<file path="config.mk">
export PLATFORM = ihp-sg13g2
export DESIGN_NAME = instr_encoder
export DESIGN_NICKNAME = d
export VERILOG_FILES = /design/src/rtl/instr_encoder.sv
export SDC_FILE = /design/constraint.sdc
export NUM_CORES = 1
export LEC_CHECK = 0
export BUFFER_PORTS_ARGS = -buffer_cell sg13g2_buf_2
export CORE_UTILIZATION = 30
export DETAILED_ROUTE_END_ITERATION = 16
export GPL_ROUTABILITY_DRIVEN = 0
export HOLD_SLACK_MARGIN = 0.03
export RECOVER_POWER = 25
export SLEW_MARGIN = 20
export SYNTH_ARGS = -nofsm -noshare
export SYNTH_HDL_FRONTEND = slang
export SYNTH_SLANG_ARGS = --single-unit
</file>
<file path="constraint.sdc">
create_clock -name clk -period 1.68 [get_ports clk]
set_input_delay 0.168 -clock clk [delete_from_list [all_inputs] [get_ports clk]]
set_output_delay 0.168 -clock clk [all_outputs]
set_load 0.03 [all_outputs]
</file>
<file path="src/rtl/instr_encoder.sv">
// rtl/instr_encoder.sv - program-load encoder packing symbolic myMIPS instructions into 16-bit words
//
// Purpose: accepts one symbolic instruction per in_valid/in_ready handshake, range-checks the
// fields the opcode actually uses, packs them into a 16-bit word and presents it with an
// auto-incrementing instruction-memory address on an out_valid/out_ready port.
// Optional feature macro: ENC_BRANCH_PAD_EN (append PAD_SLOTS nop words after beq/j/jal/jr).
//
// Ports:
//   clk, rst             clock, synchronous active-high reset
//   addr_load, addr_in   load next write address (IDLE only, has priority over accept)
//   in_valid, in_ready   instruction handshake
//   op_sel               operation select (0 add .. 15 nop)
//   reg_d, reg_s, reg_t  register fields (legal 0..7)
//   imm, shamt, jaddr    signed immediate (-32..31), shift amount (0..7), jump target
//   out_valid, out_ready word handshake
//   out_addr, out_data   write address and encoded word
//   enc_err              1-cycle pulse when an instruction is rejected
//   word_cnt             saturating count of emitted words
module instr_encoder #(
    parameter int AW        = 8,
    parameter int PAD_SLOTS = 3
) (
    input  logic          clk,
    input  logic          rst,
    input  logic          addr_load,
    input  logic [AW-1:0] addr_in,
    input  logic          in_valid,
    output logic          in_ready,
    input  logic [3:0]    op_sel,
    input  logic [3:0]    reg_d,
    input  logic [3:0]    reg_s,
    input  logic [3:0]    reg_t,
    input  logic [7:0]    imm,
    input  logic [3:0]    shamt,
    input  logic [11:0]   jaddr,
    output logic          out_valid,
    input  logic          out_ready,
    output logic [AW-1:0] out_addr,
    output logic [15:0]   out_data,
    output logic          enc_err,
    output logic [15:0]   word_cnt
);

    typedef enum logic [1:0] {
        S_IDLE,
        S_EMIT,
        S_PAD
    } state_t;

    state_t      state;
    logic [15:0] enc_word;
    logic        illegal;
    logic        is_branch;
    logic        imm_bad;

    // imm fits in 6 signed bits only if bits 7..5 are all copies of the sign
    assign imm_bad  = (imm[7:5] != 3'b000) && (imm[7:5] != 3'b111);
    assign in_ready = !rst && (state == S_IDLE) && !addr_load;

    always_comb begin
        enc_word  = 16'h0000;
        illegal   = 1'b0;
        is_branch = 1'b0;
        case (op_sel)
            4'd0, 4'd1, 4'd2, 4'd3, 4'd4: begin
                enc_word = {4'h0, reg_s[2:0], reg_t[2:0], reg_d[2:0], op_sel[2:0]};
                illegal  = reg_s[3] | reg_t[3] | reg_d[3];
            end
            4'd5, 4'd6: begin
                enc_word = {4'h0, reg_d[2:0], reg_s[2:0], shamt[2:0], op_sel[2:0]};
                illegal  = reg_d[3] | reg_s[3] | shamt[3];
            end
            4'd7: begin
                enc_word  = {4'h0, reg_s[2:0], 6'b000000, 3'd7};
                illegal   = reg_s[3];
                is_branch = 1'b1;
            end
            4'd8: begin
                enc_word = {4'h1, reg_d[2:0], reg_s[2:0], imm[5:0]};
                illegal  = reg_d[3] | reg_s[3] | imm_bad;
            end
            4'd9: begin
                enc_word = {4'h3, reg_d[2:0], reg_s[2:0], imm[5:0]};
                illegal  = reg_d[3] | reg_s[3] | imm_bad;
            end
            4'd10: begin
                enc_word = {4'h4, reg_s[2:0], reg_d[2:0], imm[5:0]};
                illegal  = reg_s[3] | reg_d[3] | imm_bad;
            end
            4'd11: begin
                enc_word = {4'h5, reg_s[2:0], reg_t[2:0], imm[5:0]};
                illegal  = reg_s[3] | reg_t[3] | imm_bad;
            end
            4'd12: begin
                enc_word  = {4'h6, reg_s[2:0], reg_t[2:0], imm[5:0]};
                illegal   = reg_s[3] | reg_t[3] | imm_bad;
                is_branch = 1'b1;
            end
            4'd13: begin
                enc_word  = {4'h7, jaddr};
                is_branch = 1'b1;
            end
            4'd14: begin
                enc_word  = {4'h8, jaddr};
                is_branch = 1'b1;
            end
            default: enc_word = 16'h0000;
        endcase
    end

`ifdef ENC_BRANCH_PAD_EN
    logic        pad_pend;
    logic [15:0] pad_left;
`else
    logic unused_cfg;
    assign unused_cfg = is_branch ^ (PAD_SLOTS != 0);
`endif

    always_ff @(posedge clk) begin
        if (rst) begin
            state     <= S_IDLE;
            out_valid <= 1'b0;
            out_addr  <= '0;
            out_data  <= 16'h0000;
            enc_err   <= 1'b0;
            word_cnt  <= 16'h0000;
`ifdef ENC_BRANCH_PAD_EN
            pad_pend  <= 1'b0;
            pad_left  <= 16'h0000;
`endif
        end else begin
            enc_err <= 1'b0;
            case (state)
                S_IDLE: begin
                    if (addr_load) begin
                        out_addr <= addr_in;
                    end else if (in_valid) begin
                        if (illegal) begin
                            enc_err <= 1'b1;
                        end else begin
                            out_data  <= enc_word;
                            out_valid <= 1'b1;
                            state     <= S_EMIT;
`ifdef ENC_BRANCH_PAD_EN
                            pad_pend  <= is_branch;
`endif
                        end
                    end
                end
                S_EMIT: begin
                    if (out_ready) begin
                        out_addr <= out_addr + 1'b1;
                        if (word_cnt != 16'hFFFF) word_cnt <= word_cnt + 1'b1;
`ifdef ENC_BRANCH_PAD_EN
                        if (pad_pend && (PAD_SLOTS > 0)) begin
                            // keep out_valid high; pad words follow back-to-back
                            out_data <= 16'h0000;
                            pad_left <= 16'(PAD_SLOTS);
                            state    <= S_PAD;
                        end else begin
                            out_valid <= 1'b0;
                            state     <= S_IDLE;
                        end
`else
                        out_valid <= 1'b0;
                        state     <= S_IDLE;
`endif
                    end
                end
                S_PAD: begin
`ifdef ENC_BRANCH_PAD_EN
                    if (out_ready) begin
                        out_addr <= out_addr + 1'b1;
                        if (word_cnt != 16'hFFFF) word_cnt <= word_cnt + 1'b1;
                        if (pad_left == 16'd1) begin
                            out_valid <= 1'b0;
                            state     <= S_IDLE;
                        end else begin
                            pad_left <= pad_left - 1'b1;
                        end
                    end
`else
                    out_valid <= 1'b0;
                    state     <= S_IDLE;
`endif
                end
                default: state <= S_IDLE;
            endcase
        end
    end

endmodule

</file>
==> results_dict.tcl, run 1 <==
set metrics [dict create \
    crit_path_top_delay_cell "o21ai_1" \
    synth-compound-area-share_pct 18.5 \
    grt_usage_pct 6.06 \
    antenna_found_initial 0 \
    clk_latency_ns 0.23 \
    finalSetupViolations 0 \
    p_per_area_nw_per_um2 341 \
    area_growth_pct 25.0 \
    pin_count 96 \
    ir_worst_vdd_uv 5780 \
    rsz0062_at_grt "no" \
    num_rows 33 \
    place_hpwl_um 10100 \
    worst_pin_slew_ns 0.306 \
    layout_commonest_cell "buf_2" \
    path_max_fanout 6 \
    cp.arrival_ns 1.45 \
    outcome "finished, final reports clean" \
    first_iter_violations 178 \
    routed-via-count 2819 \
    power.leakage_nw 629 \
    nNetsFinal 551 \
    avgSynthCellArea_um2 14.6 \
    die-area_um2 27100 \
    syn_area_um2 5050 \
    drc 0 \
    h-tree-depth 3 \
    synthCells 345 \
    seq_area_frac_synth_pct 40.8 \
    via_per_inst 5.62 \
    fin_crit_ns 1.35 \
    clk_path_buf_depth 2 \
    max_freq_ghz 0.743 \
    place_inst 487 \
    r2r_setup_slack_ns 0.33 \
    ys_types 28 \
    grt_max_degree 9 \
    die_w_um 165 \
    dr.pass1.iters 4 \
    cp-start-kind "flip-flop" \
    drv_fanout 0 \
    clock-sinks 42 \
    placed_cell_area_um2 6180 \
    ctsResizeCount 0 \
    cts_hold_buf 0 \
    io_buffers 95 \
    tritoncts "built" \
    drive_above_1_share_pct 17.9 \
    fin_area_um2 6310 \
    wl_metal4_um 165 \
    grt_pass1_wl_um 18500 \
    max_stage_delay_ns 0.32 \
    cp.required_ns 1.79 \
    synth_comb_area_leader "simple AND/OR/NAND/NOR gates" \
    postRouteAntennaNets 0 \
    wirelength_um 12100 \
    final_max_slew_viol_count 0 \
    core_um2 16100 \
    grt-ovfl-total 0 \
    yosysWarnings 1 \
    period_share_pct 80.1 \
    post_drt_wl_per_cell_um 24.2 \
    start_util_pct 31.3 \
    wl_metal3_um 5930 \
    power_mw 2.15 \
    n_tap_cell 0 \
    final_cell_mix "80 x buf_2, 46 x buf_1, 42 x dfrbpq_1, 42 x tiehi, 36 x a21oi_1" \
    path_cells "and4_1 > nand4_1 > o21ai_1 > nor3_1 > xnor2_1 > nor2_1" \
    hold_class "in -> reg" \
    synth-xor-area-share_pct 6.04 \
    clock_skew_ns 0.00444 \
    layoutNonFillerInstCount 502 \
    maxCapViolations 0 \
    hold_viol 0 \
    cp.buffers_inverters 0 \
    relSlewSlack_pct 87.8 \
    crit_type "reg -> reg" \
    hold_slack_ns 0.0920 \
    cts_setup_buffers 0 \
    cp_top_family "simple AND/OR/NAND/NOR gates" \
    fp.dieH_um 165 \
    ys_ff_latch 42 \
    diodes 0 \
    end_kind "flip-flop" \
    cts_buffers 9 \
    grt_pass1_vias 2822 \
    fill_cells 1071 \
    wl_metal2_um 6040 \
    clk_transition_reported_paths_ns 0.04 \
    clockRootBuffer "buf_4" \
    yosys.area_share.simple_pct 26.8 \
    tns_ns 0 \
    muxShareOfSynthArea_pct 1.80 \
]
## layout make-up
cell class	count	area [µm²]	area share [%]
timing repair buffer	126	1060	16.8
sequential	42	2060	32.6
clock buffer	9	131	2.07
inverter	8	45.4	0.719
multi-input combinational	269	2680	42.5
tie	42	305	4.83
clock inverter	6	32.7	0.518
## path summary, 6_finish.rpt
path                                            endpoint  cells after the start                     start
worst max-delay path            word_cnt[3]$_SDFFE_PP0P_                      6  word_cnt[8]$_SDFFE_PP0P_
worst min-delay path                  enc_err$_SDFF_PP0_                      3                  in_valid
worst max register to register  word_cnt[3]$_SDFFE_PP0P_                      6  word_cnt[8]$_SDFFE_PP0P_
worst min register to register  out_data[5]$_SDFFE_PP0P_                      2  out_data[5]$_SDFFE_PP0P_
## registers in the layout, summed over array words and instances, names as in the netlist
signal,cells
out_addr,8
enc_err,1
word_cnt,16
out_data,16
out_valid,1
## per-layer routing
layer	global-route usage [%]	part of all wire (%)	vias up
Metal2	14.5	50	1269
Metal3	10.2	49	36
Metal1	-	-	1514
Metal5	0	0	-
Metal4	0	1.4	0
## cell families (layout without fill, tap and decap cells)
logic type                count (synthesis)  count (layout)
xor gates and xnor gates                 21              21
and+or+nand+nor                         151             151
buffers and inverters                    33             149
muxes                                     5               5
other                                     1              42
DFF                                      42              42
AOI/OAI and AO/OA                        92              92
## metrics by stage
step / worst slack [ns] / util [%]
floorplan: 0.344 / -
detailed placement: 0.164 / 38.4
global placement: 0.157 / 38.4
finish: 0.335 / 39.2
CTS: 0.351 / 39.4
global route: 0.206 / 39.2
## worst reg2reg max path: stages, from the launching register on
cell      delay, ns
dfrbpq_1       0.23
and4_1         0.21
nand4_1        0.20
o21ai_1        0.32
nor3_1         0.11
xnor2_1        0.11
nor2_1         0.06
## power breakdown
| group | switching, mW | internal [mW] |
|---|---|---|
| combinational | 0.182 | 0.123 |
| sequential | 0.0189 | 1.39 |
| clock | 0.230 | 0.207 |
| total | 0.431 | 1.72 |
## Yosys cell counts
cell	number	share of area (%)
mux2_1	5	1.8
nor2_1	29	4.2
or4_1	2	0.58
and4_1	6	1.7
and2_1	17	3.1
a21o_1	2	0.50
buf_1	18	2.6
inv_1	7	0.75
dfrbpq_1	42	41
nand4_1	6	1.3
xnor2_1	12	3.5
nor2b_1	12	2.2
a221oi_1	12	3.5
a21oi_1	36	6.5
inv_2	1	0.14
nand2b_1	14	2.5
xor2_1	9	2.6
o21ai_1	28	5.0
tiehi	1	0.14
or2_1	3	0.54
buf_4	1	0.29
buf_2	2	0.36
and3_1	9	2.3
a22oi_1	14	3.0
nor3_1	8	1.4
nand3_1	16	2.9
nand2_1	29	4.2
buf_8	4	1.9
No activity file was read; power rests on OpenSTA's default activity.
==> inputs of run 2 (changes only) <==
clock period = 1.2 ns   (was 1.68 ns; I/O delays follow)
==> results_dict.tcl, run 2 (synthesized netlist as in run 1, its figures left out) <==
set metrics [dict create \
    tritoncts "built" \
    wirelength_um 12700 \
    ir_worst_vdd_uv 5230 \
    h-tree-depth 3 \
    maxCapViolations 0 \
    worst_pin_slew_ns 0.184 \
    grt-ovfl-total 0 \
    path_cells "buf_16 > o21ai_1 > buf_2 > and3_1 > or4_1 > a221oi_1 > buf_4 > buf_8 > nand4_1 > a21oi_1" \
    clock-sinks 42 \
    die_w_um 165 \
    clk_latency_ns 0.23 \
    clockRootBuffer "buf_4" \
    path_depth 10 \
    num_rows 33 \
    clk_path_buf_depth 2 \
    post_drt_wl_per_cell_um 22.8 \
    final_max_slew_viol_count 0 \
    via_per_inst 5.38 \
    grt_pass1_wl_um 19700 \
    drive_above_1_share_pct 20.6 \
    reg2reg_depth 6 \
    grt_usage_pct 6.39 \
    drc 0 \
    area_growth_pct 37.1 \
    pin_count 96 \
    cp-start-kind "primary input" \
    hold_depth 4 \
    postRouteAntennaNets 0 \
    core_um2 16100 \
    first_iter_violations 178 \
    final_cell_mix "90 x buf_1, 80 x buf_2, 42 x tiehi" \
    antenna_found_initial 0 \
    rsz0062_at_grt "yes" \
    period_share_pct 96.4 \
    cts_buffers 9 \
    p_per_area_nw_per_um2 445 \
    clock_skew_ns 0.00247 \
    routed-via-count 2997 \
    hold_viol 0 \
    reg.largest.list "out_data (16), word_cnt (16), out_addr (8)" \
    fp.dieH_um 165 \
    crit_path_top_delay_cell "or4_1" \
    start_util_pct 31.3 \
    crit_type "in -> reg" \
    outcome "finished, final reports clean" \
    finalSetupViolations 0 \
    max_stage_delay_ns 0.19 \
    power_mw 3.08 \
    nNetsFinal 606 \
    dr.pass1.iters 4 \
    placed_cell_area_um2 6520 \
    layout_commonest_cell "buf_1" \
    hold_class "in -> reg" \
    fin_crit_ns 1.16 \
    cp_top_family "buffers and inverters" \
    grt_pass1_vias 3166 \
    die-area_um2 27100 \
    end_kind "flip-flop" \
    cp.buffers_inverters 4 \
    place_hpwl_um 10500 \
    io_buffers 95 \
    path_max_fanout 8 \
    hold_slack_ns 0.110 \
    fin_area_um2 6920 \
    diodes 0 \
    max_freq_ghz 0.864 \
    cp.arrival_ns 1.26 \
    clk_transition_reported_paths_ns 0.05 \
    grt_max_degree 9 \
    n_tap_cell 0 \
    power.leakage_nw 598 \
    drv_fanout 0 \
    relSlewSlack_pct 92.7 \
    cp.required_ns 1.31 \
]
run 2: final cells by class:
class	instances	area [µm²]
timing repair buffer	181	1630
fill	1058	9190
clock inverter	6	32.7
sequential	42	2080
inverter	8	45.4
clock buffer	9	131
tie	42	305
multi-input combinational	269	2690
run 2: metal layers:
| metal | part of all wire, % | track usage, % | up-vias | routed length (µm) |
|---|---|---|---|---|
| Metal3 | 47 | 10.7 | 48 | 5920 |
| Metal1 | - | - | 1623 | - |
| Metal5 | 0.032 | 0 | - | 4 |
| Metal4 | 1.6 | 0 | 2 | 202 |
| Metal2 | 52 | 15.3 | 1324 | 6570 |
run 2: final timing paths:
path	from	slack [ns]	to
max reg2reg	word_cnt[2]$_SDFFE_PP0P_	0.05	word_cnt[14]$_SDFFE_PP0P_
min reg2reg	out_data[3]$_SDFFE_PP0P_	0.32	out_data[3]$_SDFFE_PP0P_
max	op_sel[1]	0.04	out_data[15]$_SDFFE_PP0P_
min	rst	0.11	enc_err$_SDFF_PP0_
run 2: power by group:
| part | total [mW] | internal, mW | switching (mW) |
|---|---|---|---|
| Combinational | 0.492 | 0.221 | 0.271 |
| Clock | 0.617 | 0.290 | 0.326 |
| Sequential | 1.97 | 1.95 | 0.0216 |
run 2: worst reg2reg max path: cells and delay by family (launching register included):
family / cells / stage delay [ns]
mux: 1 / 0.16
flops: 1 / 0.19
simple gates: 5 / 0.68
run 2: repair_timing:
item | 4_1_cts | 5_1_grt
endpoints found under the hold margin | 0 | 1
hold buffers | 0 | 1
endpoints found under the setup margin | 1 | 29
setup buffers | 0 | 12
pin swaps | 0 | 17
resized for setup | 1 | 20
run 2: stage by stage:
step                utilization (%)  instances  TNS, ns  setup WS (ns)
floorplan                         -        386   -0.216        -0.0367
global placement               40.5        529    -2.22         -0.167
CTS                            41.5        544        0        0.00652
finish                         43.0        557        0         0.0429
detailed placement             40.5        529    -3.09         -0.256
global route                   43.0        557  -0.0854        -0.0180
==> inputs of run 3 (changes only) <==
CELL_PAD_IN_SITES_DETAIL_PLACEMENT = 1   (was default)
CELL_PAD_IN_SITES_GLOBAL_PLACEMENT = 2   (was default)
CORE_UTILIZATION = 29   (was 30)
PLACE_DENSITY_LB_ADDON = 0.1   (was default)
==> results_dict.tcl, run 3 (synthesized netlist as in run 1, its figures left out) <==
set metrics [dict create \
    worst_pin_slew_ns 0.209 \
    fin_area_um2 6890 \
    worst_slack_ns 0.0402 \
    hold_viol 0 \
    fp.dieH_um 167 \
    hold_class "in -> reg" \
    start_util_pct 29.9 \
    antenna_found_initial 0 \
    die_w_um 167 \
    cp-start-kind "primary input" \
    core_um2 16900 \
    dr.pass1.iters 4 \
    clock-sinks 42 \
    tritoncts "built" \
    routed-via-count 2992 \
    wirelength_um 13700 \
    max_freq_ghz 0.862 \
    grt-ovfl-total 0 \
    num_rows 34 \
    cts_buffers 9 \
    n_tap_cell 0 \
    drv_fanout 0 \
    cp.arrival_ns 1.27 \
    grt_usage_pct 6.65 \
    multi_input_area_um2 2690 \
    end_kind "flip-flop" \
    layout_commonest_cell "buf_1" \
    cts_hold_buf 0 \
    drive_above_1_share_pct 21.2 \
    clk_latency_ns 0.23 \
    die-area_um2 27900 \
    drc 0 \
    path_max_fanout 7 \
    wl_metal3_um 5910 \
    period_share_pct 96.6 \
    place_hpwl_um 11300 \
    clock_skew_ns 0.00679 \
    cp.required_ns 1.31 \
    area_growth_pct 36.4 \
    place_ws_ns -0.212 \
    finalSetupViolations 0 \
    relSlewSlack_pct 91.7 \
    h-tree-depth 3 \
    clk_path_buf_depth 2 \
    maxCapViolations 0 \
    placed_cell_area_um2 6650 \
    power.leakage_nw 599 \
    grt_pass1_vias 3186 \
    reg.largest.list "out_data (16), word_cnt (16), out_addr (8)" \
    postRouteAntennaNets 0 \
    register_area_um2 2080 \
    tns_ns 0 \
    crit_type "in -> reg" \
    final_max_slew_viol_count 0 \
    wl_metal2_um 7700 \
    final_cell_mix "91 x buf_1, 86 x buf_2, 42 x tiehi" \
    io_buffers 95 \
    diodes 0 \
    clk_transition_reported_paths_ns 0.05 \
    grt_pass1_wl_um 21200 \
    via_per_inst 5.32 \
    outcome "finished, final reports clean" \
    ir_worst_vdd_uv 7090 \
    rsz0062_at_grt "yes" \
    pin_count 96 \
    post_drt_wl_per_cell_um 24.3 \
    p_per_area_nw_per_um2 450 \
    clockRootBuffer "buf_4" \
    fin_crit_ns 1.16 \
    fill_cells 1293 \
    first_iter_violations 118 \
    wl_metal4_um 67 \
    grt_max_degree 9 \
    nNetsFinal 611 \
]
[run 3: layout make-up]
cell class,count,area share [%]
Clock buffer,9,1.90
Tie cell,42,4.43
Multi-Input combinational cell,269,39.1
Timing Repair Buffer,186,23.3
Inverter,8,0.659
Sequential cell,42,30.1
Clock inverter,6,0.474
[run 3: critical path: stages]
cell	delay, ns
buf_2	0.07
o21ai_1	0.13
a221oi_1	0.11
or4_1	0.21
a221oi_1	0.16
buf_4	0.16
buf_2	0.11
and4_1	0.15
nor3_1	0.04
[run 3: per-layer routing]
metal / share of wire [%] / GRT usage, %
Metal4: 0.49 / 0.0654
Metal5: 0 / 0
Metal3: 43 / 10.0
Metal2: 56 / 17.4
[run 3: power by group]
| part | switching (mW) | internal, mW |
|---|---|---|
| registers | 0.0213 | 1.95 |
| clock network | 0.347 | 0.291 |
| logic | 0.278 | 0.215 |
[run 3: path summary, 6_finish.rpt]
path,startpoint,end,slack [ns],cells after the start
worst max register to register,word_cnt[3]$_SDFFE_PP0P_,word_cnt[14]$_SDFFE_PP0P_,0.05,6
worst min register to register,out_data[3]$_SDFFE_PP0P_,out_data[3]$_SDFFE_PP0P_,0.30,2
worst min-delay path,in_valid,enc_err$_SDFF_PP0_,0.05,3
worst max-delay path,op_sel[0],out_data[4]$_SDFFE_PP0P_,0.04,9
[run 3: what timing repair did]
action                     CTS  global route
setup buffers                1             9
setup endpoints to repair    2            24
pin swaps                    0            10
gates resized for setup      1            10
[run 3: metrics by stage]
stage          utilization [%]  power [mW]  instances  hold slack (ns)
3_3_place_gp              39.4        2.48        538            0.277
4_1_cts                   40.4        3.12        554           0.0304
5_1_grt                   40.7        3.24        562           0.0347
6_report                  40.7        3.10        562           0.0468
3_5_place_dp              39.4        2.48        538            0.280
2_1_floorplan                -        2.27        386            0.202
